<file path="src/rtl/div16x8_seq.sv">
// rtl/div16x8_seq.sv - sequential restoring divider, 16b / 8b, one quotient bit per clock
// FSM IDLE/LOAD/CALC/DONE/ERR with start edge detect and active-low 7-segment state display.
module div16x8_seq #(
  parameter int DW_N = 16,
  parameter int DW_D = 8
) (
  input  logic            clk,
  input  logic            reset_a,
  input  logic [DW_N-1:0] dataa,
  input  logic [DW_D-1:0] datab,
  input  logic            start,
  output logic [DW_N-1:0] quotient_out,
  output logic [DW_D-1:0] remainder_out,
  output logic            done_flag,
  output logic            busy,
  output logic            div_by_zero,
  output logic [2:0]      state_out,
  output logic            seg_a,
  output logic            seg_b,
  output logic            seg_c,
  output logic            seg_d,
  output logic            seg_e,
  output logic            seg_f,
  output logic            seg_g
);

  localparam int CNT_W = $clog2(DW_N);
  localparam logic [CNT_W-1:0] LAST_CNT = CNT_W'(DW_N - 1);

  typedef enum logic [2:0] {
    S_IDLE = 3'd0,
    S_LOAD = 3'd1,
    S_CALC = 3'd2,
    S_DONE = 3'd3,
    S_ERR  = 3'd4
  } state_t;

  state_t            state_q, state_d;
  logic              start_d_q;
  logic [DW_N-1:0]   q_reg_q, q_reg_d;
  logic [DW_D-1:0]   d_reg_q, d_reg_d;
  logic [DW_D-1:0]   rem_q, rem_d;
  logic [CNT_W-1:0]  count_q, count_d;
  logic [DW_N-1:0]   quot_out_q, quot_out_d;
  logic [DW_D-1:0]   rem_out_q, rem_out_d;

  logic              start_rise;
  logic [DW_D:0]     shifted;
  logic [DW_D:0]     trial;
  logic              qbit;
  logic [6:0]        seg;

  assign start_rise = start & ~start_d_q;

  // Partial remainder is always below the divisor, so the shifted value fits DW_D+1 bits
  // and bit DW_D of the trial difference is the borrow.
  assign shifted = {rem_q, q_reg_q[DW_N-1]};
  assign trial   = shifted - {1'b0, d_reg_q};
  assign qbit    = ~trial[DW_D];

  always_ff @(posedge clk or posedge reset_a) begin
    if (reset_a) begin
      state_q    <= S_IDLE;
      start_d_q  <= 1'b0;
      q_reg_q    <= '0;
      d_reg_q    <= '0;
      rem_q      <= '0;
      count_q    <= '0;
      quot_out_q <= '0;
      rem_out_q  <= '0;
    end else begin
      state_q    <= state_d;
      start_d_q  <= start;
      q_reg_q    <= q_reg_d;
      d_reg_q    <= d_reg_d;
      rem_q      <= rem_d;
      count_q    <= count_d;
      quot_out_q <= quot_out_d;
      rem_out_q  <= rem_out_d;
    end
  end

  always_comb begin
    state_d    = state_q;
    q_reg_d    = q_reg_q;
    d_reg_d    = d_reg_q;
    rem_d      = rem_q;
    count_d    = count_q;
    quot_out_d = quot_out_q;
    rem_out_d  = rem_out_q;
    case (state_q)
      S_IDLE, S_DONE, S_ERR: begin
        if (start_rise) state_d = S_LOAD;
      end
      S_LOAD: begin
        q_reg_d = dataa;
        d_reg_d = datab;
        rem_d   = '0;
        count_d = '0;
        if (datab == '0) begin
          state_d    = S_ERR;
          quot_out_d = '1;
          rem_out_d  = '0;
        end else begin
          state_d = S_CALC;
        end
      end
      S_CALC: begin
        rem_d   = qbit ? trial[DW_D-1:0] : shifted[DW_D-1:0];
        q_reg_d = {q_reg_q[DW_N-2:0], qbit};
        count_d = count_q + 1'b1;
        // Results are captured from the next-state values so the final bit is included.
        if (count_q == LAST_CNT) begin
          state_d    = S_DONE;
          quot_out_d = q_reg_d;
          rem_out_d  = rem_d;
        end
      end
      default: state_d = S_IDLE;
    endcase
  end

  always_comb begin
    seg = 7'b1111111;
    case (state_q)
      S_IDLE: seg = 7'b0000001;
      S_LOAD: seg = 7'b1001111;
      S_CALC: seg = 7'b0010010;
      S_DONE: seg = 7'b0000110;
      S_ERR:  seg = 7'b1001100;
      default: seg = 7'b1111111;
    endcase
  end

  assign {seg_a, seg_b, seg_c, seg_d, seg_e, seg_f, seg_g} = seg;

  assign quotient_out  = quot_out_q;
  assign remainder_out = rem_out_q;
  assign state_out     = state_q;
  assign done_flag     = (state_q == S_DONE) || (state_q == S_ERR);
  assign busy          = (state_q == S_LOAD) || (state_q == S_CALC);
  assign div_by_zero   = (state_q == S_ERR);

endmodule

</file>
<file path="config.mk">
export PLATFORM = ihp-sg13g2
export DESIGN_NAME = div16x8_seq
export DESIGN_NICKNAME = d
export VERILOG_FILES = /design/src/rtl/div16x8_seq.sv
export SDC_FILE = /design/constraint.sdc
export NUM_CORES = 1
export LEC_CHECK = 0
export BUFFER_PORTS_ARGS = -buffer_cell sg13g2_buf_1
export CAP_MARGIN = 20
export CELL_PAD_IN_SITES_DETAIL_PLACEMENT = 1
export CELL_PAD_IN_SITES_GLOBAL_PLACEMENT = 1
export CORE_MARGIN = 25
export CORE_UTILIZATION = 41
export CTS_BUF_LIST = sg13g2_buf_4
export CTS_CLUSTER_DIAMETER = 80
export DETAILED_ROUTE_END_ITERATION = 8
export GPL_ROUTABILITY_DRIVEN = 0
export GPL_TIMING_DRIVEN = 0
export PLACE_DENSITY_LB_ADDON = 0.1
export SETUP_SLACK_MARGIN = 0.5
export SKIP_CTS_REPAIR_TIMING = 1
export SYNTH_ARGS = -nofsm -noshare
export SYNTH_HDL_FRONTEND = slang
export SYNTH_SLANG_ARGS = --single-unit
</file>
<file path="constraint.sdc">
create_clock -name clk -period 1.45 [get_ports clk]
set_input_delay 0.145 -clock clk [delete_from_list [all_inputs] [get_ports clk]]
set_output_delay 0.145 -clock clk [all_outputs]
set_load 0.005 [all_outputs]
</file>
=== Yosys cells after proc, flatten, opt, wreduce, memory -nomap -nowiden ===
Index checks and enable logic that the tools add are counted.

* $lt $le $gt $ge: 0
* Equality and inequality tests: 8
* Multiplexer cells: 15
* Add/subtract/negate cells: 2
* Bitwise logic cells: 3
* Div/mod/pow operators: 0
* Shift operators: 0
* Multiply operators: 0
* Reduce and logical (&&, ||, !) cells: 8

{| class="wikitable"
|+ Operators with widths
! cell !! count
|-
| $pmux W16 S2 || 2
|-
| $pmux W7 S5 || 1
|-
| $mux W16 || 2
|-
| $pmux W8 S2 || 2
|-
| $mux W8 || 3
|-
| $mux W3 || 3
|-
| $pmux W3 S3 || 1
|-
| $sub A9 B8 Y9 || 1
|-
| $logic_not A8 Y1 || 1
|-
| $pmux W4 S2 || 1
|-
| $eq A3 B2 Y1 const B || 2
|-
| $ne A2 B2 Y1 const B || 3
|-
| $add A4 B1 Y4 const B || 1
|-
| $eq A4 B4 Y1 const B || 1
|-
| $eq A3 B1 Y1 const B || 1
|-
| $eq A3 B3 Y1 const B || 1
|-
| $logic_not A3 Y1 || 1
|-
| $reduce_and A3 Y1 || 1
|-
| $reduce_or A3 Y1 || 1
|-
| $logic_or A1 B1 Y1 || 2
|-
| $not A1 Y1 || 2
|-
| $reduce_and A2 Y1 || 1
|-
| $reduce_bool A2 Y1 || 1
|-
| $and A1 B1 Y1 || 1
|}

* Output and inout port bits: 37
* Bits in latches: 0
* Bits in read-only memories: 0
* Register bits after elaboration: 64
* Memories kept: 0
* Bits in writable memories: 0
* Word-level logic and storage cells: 44

=== Longest topological paths before layout ===
Gate-level depths: netlist (run 1).

* Depth in word-level cells: 4
* Gate-level depth with buffers: 9
* Gate-level depth less buffers: 7

=== Least setup slack after synthesis (run 1) ===
Ideal clock, no wire load.

* Kind: register to register
* Start: register state_q[1] (netlist: state_out[1])
* End: register rem_out_q[1] (netlist: remainder_out[1])
* Stages on the path, launching flop included: 8
* Arrival: 1.132 ns
* Setup time: 0.118 ns
* Slack: 0.200 ns
* Cells stage by stage: dfrbpq_1 > nor2b_1 > nor2b_1 > buf_2 > nand2_1 > buf_1 > or4_1 > nand3_1

* Longest elaborated chain between the ends: 3
* Elaborated cells on any way between the ends: 7
* Classes of those cells: eq/ne (4); mux (1); reduce/logical (2)

{| class="wikitable"
|+ Ends and longest elaborated chain
! item !! RTL line !! text
|-
| start: declaration || 38 || <nowiki>state_t state_q, state_d;</nowiki>
|-
| start signal: assignment || 72 || <nowiki>state_q <= state_d;</nowiki>
|-
| $eq A3 B1 Y1 / $eq A3 B2 Y1 (equally long branches) || 91 || <nowiki>case (state_q)</nowiki>
|-
| $ne A2 B2 Y1 (no line) / $reduce_bool A2 Y1 (equally long branches) || -- ||
|-
| $reduce_and A3 Y1 (no line) || -- ||
|-
| end signal: assignment || 79 || <nowiki>rem_out_q <= rem_out_d;</nowiki>
|-
| end: declaration || 45 || <nowiki>logic [DW_D-1:0] rem_out_q, rem_out_d;</nowiki>
|}

Several ways; a longest one is shown, not always the timed one.
A chain may end at the register's enable or synchronous reset.

=== Worst setup path in the final report (run 1) ===
* Start: register q_reg_q[15]
* End: register rem_out_q[5] (netlist: remainder_out[5])

* Longest elaborated chain between the ends: 4

{| class="wikitable"
|+ Ends and longest elaborated chain
! item !! RTL line !! text
|-
| start: declaration || 40 || <nowiki>logic [DW_N-1:0] q_reg_q, q_reg_d;</nowiki>
|-
| start signal: assignment || 74 || <nowiki>q_reg_q <= q_reg_d;</nowiki>
|-
| $sub A9 B8 Y9 || 58 || <nowiki>assign trial = shifted - {1'b0, d_reg_q};</nowiki>
|-
| $mux W8 || 109 || <nowiki>rem_d = qbit ? trial[DW_D-1:0] : shifted[DW_D-1:0];</nowiki>
|-
| $mux W8 || 113 || <nowiki>if (count_q == LAST_CNT) begin</nowiki>
|-
| $pmux W8 S2 || 91 ||
|}

Every way passes these cells. The select of a mux whose other input is x is not followed.

==> flow_summary.toml, run 1 <==
[run_status]
status = "finished, violations left"
violations = "max-fanout violations, negative setup slack"

[sta]
fmax_mhz = 607.7
tns_ns = -2.341
fanout_violations = 1
period_share_pct = 113.5
worst_slew_pin_slew_ns = 0.3871
hold_viol_final = 0
period_needed_ns = 1.646
finalWorstSetupSlack_ns = -0.1956
rsz0062_at_grt = "true"
report.final.setup_viol = 18
slew_violations = 0
finClkSkew_ns = 0.01271
slew_headroom_pct = 84.56

[worst_setup_path]
rr_worst_depth = 9
crit_end = "remainder_out[5]"
critPathCaptureType = "register"
path_delay_family = "compound AO/OA/AOI/OAI gates"
reg2reg_from = "q_reg_q[15]"
cp.depth = 9
crit_slowest_cell = "a221oi_1"
crit_chain = "nor2b_2 -> a221oi_1 -> o21ai_1 -> nand2b_1 -> and3_2 -> buf_4 -> buf_8 -> a221oi_1 -> nand3_1"
crit_top_cell = "a221oi_1"
reg2reg_slack_ns = -0.20
cp_max_fo = 8
critPathLaunchType = "register"
critPathLaunch = "q_reg_q[15]"
critical-path-max-stage-delay_ns = 0.28
timing.rr.end = "remainder_out[5]"
cp.arrival_ns = 1.80
critPathKind = "register to register"
crit_buf_inv = 2
required_ns = 1.61

[cells_and_area]
final_cell_mix = "buf_1 (117), dfrbpq_1 (50), o21ai_1 (41)"
nets = 600
area.sequential_um2 = 3161
layout-drive-gt1-share_pct = 30.87
stdcell_area_um2 = 9203
layout_commonest_cell = "buf_1"
syn_to_final_growth_pct = 47.74
fillCellCount = 951
antenna_cells = 0
multiInputGateArea_um2 = 3148

[place]
portBuffers = 63
dpl.hpwl_um = 12090
placed_area_um2 = 7078

[global_routing]
grt_max_degree = 17
grt_pass1_vias = 3455
grt_overflow = 0
grt_usage_pct = 7.004
antenna_found_initial = 0
grt_pass1_wl_um = 23950

[clock_tree]
cts_tree = "built"
htree_levels = 4
clk-insertion-delay-late_ns = 0.30
root_buffer = "buf_4"
cts_buffer_depth = 2
clock-sinks = 64
clk_pin_slew_ns = 0.05
cts_made_buffers = 17

[route]
avgRoutedWirePerCell_um = 33.44
drt_iter0_drc = 284
route.metal4.wl_um = 820
ant_nets = 0
num_vias = 3713
viasPerCell = 6.369
dr.pass1.iters = 4
drt-total-wl_um = 19490
metal3_length_um = 7694
drcViolationCount = 0
metal2_length_um = 10920

[yosys]
synthesis.nets = 421
synth_ff_type = "dfrbpq_1"
ys_seq_area_share_pct = 50.34
syn_area_per_cell_um2 = 15.81
yosys_warnings = 1
ys_types = 29
syn_area_um2 = 6229
synthCells = 394
ys_seq_elements = 64

[floorplanning]
core_um2 = 14810
initial_core_util_pct = 42.07
taps = 0
fp.dieH_um = 173.3
dieArea_um2 = 30020
rows = 32
io_pins = 64
die_w_um = 173.3

[power]
ir_drop_mv = 15.93
powerDensity_nw_per_um2 = 1158
p_leak_nw = 370.5

[hold_path]
hold_path_class = "input pin to register"

[job]
max-cap-violations = 0
==> final cells by class <==
class,count,area share (%)
buffer,23,5.875
inverter,13,1.045
clock buffer,17,2.681
sequential,64,34.35
timing repair buffer,160,21.14
multi-input combinational,294,34.21
clock inverter,12,0.7098
==> power by group <==
| part | total [mW] | internal, mW | switching (mW) |
|---|---|---|---|
| clock | 0.942 | 0.452 | 0.490 |
| sequential | 3.63 | 3.22 | 0.418 |
| combinational | 6.08 | 3.43 | 2.65 |
==> stage by stage <==
stage / utilization [%] / total power, mW / hold slack [ns] / cells / worst slack (ns)
after floorplan: - / 5.821 / 0.1772 / 394 / 0.2027
after global placement: 46.29 / 6.660 / 0.2582 / 457 / 0.007033
after detailed placement: 47.81 / 6.946 / 0.2653 / 488 / -0.4163
after CTS: 49.91 / 7.880 / -0.04692 / 517 / -0.4631
after global routing: 62.16 / 11.17 / 0.02020 / 583 / -0.2732
final: 62.16 / 10.66 / 0.03874 / 583 / -0.1956
==> kinds of logic after synthesis <==
family / count (synthesis) / synth area share, %
AO/OA/AOI/OAI: 97 / 14.80
multiplexers: 9 / 2.622
buffers and inverters: 36 / 4.486
AND/OR/NAND/NOR: 180 / 25.90
XOR/XNOR: 8 / 1.864
flip-flops: 64 / 50.34
==> synth_stat cells (3+ instances only) <==
cell type,instances,share of area (%)
buf_1,19,2.2
nand4_1,3,0.52
inv_1,13,1.1
a221oi_1,6,1.4
nand2_1,20,2.3
nand3_1,18,2.6
mux2_1,9,2.6
and2_1,6,0.87
nor2_1,53,6.2
a21oi_1,47,6.8
nand2b_1,38,5.5
or4_1,14,3.3
dfrbpq_1,64,50
xnor2_1,4,0.93
or2_1,4,0.58
nor4_1,4,0.70
xor2_1,4,0.93
nor3_1,6,0.87
o21ai_1,41,6.0
nor2b_1,8,1.2
==> metal layers <==
layer | part of all wire [%] | vias to the layer above | track usage [%]
Metal1 | - | 1787 | -
Metal2 | 56 | 1784 | 17.62
Metal3 | 39 | 133 | 11.05
Metal4 | 4.2 | 9 | 0.07298
Metal5 | 0.28 | - | 0
==> worst min path at each step <==
stage | start | end | slack (ns) | cells past startpoint
floorplan | start | start_d_q | 0.18 | 0
global placement | start | start_d_q | 0.26 | 1
detailed placement | start | start_d_q | 0.27 | 1
CTS | start | start_d_q | -0.05 | 1
global route | datab[0] | d_reg_q[0] | 0.02 | 3
finish | datab[0] | d_reg_q[0] | 0.04 | 3
==> tightest hold or removal path, delay by kind of cell <==
family,cells,cell delay (ns)
AOI/OAI and AO/OA,1,0.04
buffers and inverters,1,0.07
and+or+nand+nor,1,0.03
==> sequential cells by signal, indices dropped and copies added (netlist names) <==
register and flops:
rem_q 8, d_reg_q 8, remainder_out 8, q_reg_q 16
start_d_q 1, quotient_out 16, state_out 3, count_q 4
No activity file was read; power rests on OpenSTA's default activity.
==> run 2, diff against run 1 <==
CELL_PAD_IN_SITES_DETAIL_PLACEMENT = 0   (was 1)
==> flow_summary.toml, run 2 (synthesis gave the netlist of run 1 again) <==
[power]
ir_drop_mv = 23.17
powerDensity_nw_per_um2 = 1133
seqPwrFrac_pct = 33.2
power_frac_clock_pct = 8.6
pwr-share-comb_pct = 58.2
p_sw_mw = 3.377
swShare_pct = 31.23
power.internal_mw = 7.434
p_leak_nw = 415.1

[hold_path]
hold_path_class = "input pin to register"
hold_path_depth = 3

[sta]
hold_viol_final = 0
finClkSkew_ns = 0.005827
fanout_violations = 1
slew_headroom_pct = 87.26
rsz0062_at_grt = "true"
period_share_pct = 104.7
finalWorstSetupSlack_ns = -0.06874
fmax_mhz = 658.4
tns_ns = -0.2159
report.final.setup_viol = 12
holdWs_ns = 0.02998
worst_slew_pin_slew_ns = 0.3195
slew_violations = 0
period_needed_ns = 1.519

[route]
drcViolationCount = 0
dr.pass1.iters = 4
drt-total-wl_um = 16310
viasPerCell = 5.800
num_vias = 3451
avgRoutedWirePerCell_um = 27.42
ant_nets = 0
drt_iter0_drc = 151

[worst_setup_path]
critPathKind = "register to register"
critPathLaunchType = "register"
rr_worst_depth = 11
critPathCaptureType = "register"
cp.arrival_ns = 1.66
cp_max_fo = 6
required_ns = 1.59

[clock_tree]
clk-insertion-delay-late_ns = 0.28
cts_tree = "built"
cts_made_buffers = 17
cts_buffer_depth = 2
clk_pin_slew_ns = 0.05
root_buffer = "buf_4"
htree_levels = 4
clock-sinks = 64

[job]
max-cap-violations = 0

[global_routing]
grt_pass1_vias = 3308
grt_usage_pct = 6.651
grt_overflow = 0
grt_max_degree = 17
antenna_found_initial = 0
grt_pass1_wl_um = 22630

[floorplanning]
die_w_um = 173.3
taps = 0
io_pins = 64
core_um2 = 14810
initial_core_util_pct = 42.07
fp.dieH_um = 173.3
rows = 32
dieArea_um2 = 30020

[cells_and_area]
layout_commonest_cell = "buf_1"
layout-drive-gt1-share_pct = 31.60
syn_to_final_growth_pct = 53.16
antenna_cells = 0
nets = 609
final_cell_mix = "buf_1 (118), dfrbpq_1 (50), o21ai_1 (41)"

[run_status]
status = "finished, violations left"
violations = "max-fanout violations, negative setup slack"

[place]
dpl.hpwl_um = 11270
portBuffers = 63
==> run 2: cell type report <==
class	count	area, um2
clock buffers	17	246.8
flip-flops and latches	64	3161
multi-input cells	294	3161
repair buffers	169	2172
clock inverters	15	81.65
fillers	746	5265
plain buffers	23	629.6
inverters	13	88.91
==> run 2: power by group through the flow <==
stage / Combinational [mW] / Sequential, mW / Clock [mW]
2_1_floorplan: 2.33 / 3.49 / 0
3_3_place_gp: 3.08 / 3.58 / 0
3_5_place_dp: 3.29 / 3.59 / 0
4_1_cts: 3.30 / 3.56 / 0.957
5_1_grt: 6.72 / 3.65 / 1.04
6_report: 6.29 / 3.59 / 0.933
==> run 2: stage by stage <==
stage	util (%)	total power [mW]	worst slack, ns	std cells	instance area [um2]
final	64.44	10.81	-0.06874	595	9540
after CTS	50.02	7.824	-0.4610	520	7406
after floorplan	-	5.821	0.2027	394	6396
after detailed placement	47.81	6.877	-0.4083	488	7078
after global placement	46.29	6.660	0.007033	457	6853
after global routing	64.44	11.41	-0.1925	595	9540
==> run 2: final timing paths <==
| path | startpoint | slack, ns | end |
|---|---|---|---|
| max | d_reg_q[1] | -0.07 | remainder_out[0] |
| min | datab[0] | 0.03 | d_reg_q[0] |
| max reg2reg | d_reg_q[1] | -0.07 | remainder_out[0] |
| min reg2reg | remainder_out[7] | 0.29 | remainder_out[7] |
| max in group asynchronous | reset_a | 0.67 | rem_q[3] |
| min in group asynchronous | reset_a | 0.44 | quotient_out[13] |
==> run 2: worst max-delay path: stages, from the launching register on <==
cell and delay (ns):
dfrbpq_2 0.20, nand2b_2 0.13, a221oi_1 0.21, o21ai_1 0.13
nand2b_1 0.10, and3_2 0.11, buf_8 0.08, buf_16 0.07
buf_16 0.07, buf_2 0.08, o21ai_1 0.10, nand3_1 0.11
==> run 2: metal layers <==
| layer | up-vias | track usage (%) | routed length (um) | share of wire, % |
|---|---|---|---|---|
| Metal4 | 0 | 0 | 465 | 2.9 |
| Metal5 | - | 0 | 0 | 0 |
| Metal3 | 58 | 11.11 | 7161 | 44 |
| Metal1 | 1809 | - | - | - |
| Metal2 | 1584 | 16.00 | 8688 | 53 |
==> run 3, diff against run 2 <==
CORE_UTILIZATION = 49   (was 41)
MAX_ROUTING_LAYER = Metal4   (was not set)
clock period = 2 ns   (was 1.45 ns; I/O delays follow)
==> flow_summary.toml, run 3 (synthesis gave the netlist of run 1 again) <==
[floorplanning]
core_um2 = 12260
taps = 0
initial_core_util_pct = 50.81
rows = 29
die_w_um = 162.7
fp.dieH_um = 162.7
dieArea_um2 = 26490
io_pins = 64

[power]
ir_drop_mv = 30.18
powerDensity_nw_per_um2 = 798.5
p_leak_nw = 331.5

[worst_setup_path]
crit_buf_inv = 4
reg2reg_from = "d_reg_q[1]"
crit_chain = "nand2b_2 -> a221oi_1 -> o21ai_1 -> nand2b_1 -> and3_2 -> buf_8 -> buf_16 -> buf_16 -> buf_16 -> o21ai_1 -> nand3_1"
critPathLaunchType = "register"
critical-path-max-stage-delay_ns = 0.20
path_delay_family = "compound AO/OA/AOI/OAI gates"
critPathLaunch = "d_reg_q[1]"
cp.arrival_ns = 1.63
cp_max_fo = 8
critPathCaptureType = "register"
crit_top_cell = "buf_16"
crit_slowest_cell = "dfrbpq_2"
critPathKind = "register to register"
required_ns = 2.15

[cells_and_area]
layout.cells.non_filler = 528
nets = 557
final_cell_mix = "buf_1 (118), dfrbpq_1 (54), nor2_1 (52)"
antenna_cells = 0
fin_util_pct = 62.00
syn_to_final_growth_pct = 22.02
layout_commonest_cell = "buf_1"
layout-drive-gt1-share_pct = 11.93

[job]
max-cap-violations = 0

[clock_tree]
cts_tree = "built"
clk-insertion-delay-late_ns = 0.28
cts_buffer_depth = 2
root_buffer = "buf_4"
clk_pin_slew_ns = 0.04
htree_levels = 4
clock-sinks = 64
cts_made_buffers = 17

[place]
dpl.hpwl_um = 10900
portBuffers = 63
place_ws_ns = 0.06085
dp_cells = 489

[sta]
finClkSkew_ns = 0.008232
slew_violations = 0
worst_slew_pin_slew_ns = 0.3277
fmax_mhz = 674.8
holdWs_ns = 0.03335
rsz0062_at_grt = "true"
period_share_pct = 74.09
hold_viol_final = 0
slew_headroom_pct = 86.93
finalWorstSetupSlack_ns = 0.5181
fanout_violations = 1
report.final.setup_viol = 0
period_needed_ns = 1.482
tns_ns = 0

[route]
drt_iter0_drc = 199
drt-total-wl_um = 14200
drcViolationCount = 0
ant_nets = 0
num_vias = 3240
dr.pass1.iters = 4
viasPerCell = 6.136
avgRoutedWirePerCell_um = 26.89

[run_status]
violations = "max-fanout violations"
status = "finished, violations left"

[hold_path]
worstHoldStart = "start"
hold_path_class = "input pin to register"

[global_routing]
grt_max_degree = 17
grt_pass1_vias = 3243
grt_usage_pct = 10.15
antenna_found_initial = 0
grt_pass1_wl_um = 21430
grt_overflow = 0
==> run 3: cell types whose count changed in the layout (fill, tap and decap cells not counted), sizes merged <==
cell         previous run  this run
dlygate4sd3             1         0
buf                   208       157
inv                    28        13
==> run 3: power breakdown <==
group | internal, mW | switching [mW] | total [mW]
logic | 1.47 | 1.41 | 2.88
registers | 2.33 | 0.253 | 2.58
clock network | 0.308 | 0.299 | 0.608
total | 4.11 | 1.96 | 6.07
==> run 3: final cells by class <==
type / count / area, um2
inverter: 13 / 74.39
buffer: 23 / 252.2
multi-input combinational: 294 / 2852
sequential: 64 / 3153
timing repair buffer: 117 / 1022
fill: 664 / 4659
clock buffer: 17 / 246.8
==> run 3: worst paths after layout <==
path	endpoint	slack, ns	depth (start not counted)
setup / recovery	rem_q[4]	0.52	11
hold / removal	start_d_q	0.03	1
setup reg to reg	rem_q[4]	0.52	11
hold reg to reg	remainder_out[7]	0.29	2
max in group asynchronous	d_reg_q[7]	0.81	6
min in group asynchronous	remainder_out[7]	0.31	3
==> run 3: worst reg2reg max path: cells and delay by family, from the launching register on <==
family | cells | stage delay [ns]
AOI/OAI and AO/OA | 3 | 0.44
and+or+nand+nor | 4 | 0.43
buffers and inverters | 4 | 0.29
DFF | 1 | 0.20
==> run 3: stage by stage <==
stage | cell area [um2] | power, mW
2_1_floorplan | 6231 | 4.047
3_3_place_gp | 6688 | 4.600
5_1_grt | 7601 | 6.429
4_1_cts | 7167 | 5.402
6_report | 7601 | 6.069
3_5_place_dp | 6920 | 4.785
==> run 3: routing by layer <==
layer / global-route usage [%] / wire length, um
Metal3: 12.19 / 6523
Metal2: 17.64 / 7077
Metal4: 0 / 598
Metal5: - / 0
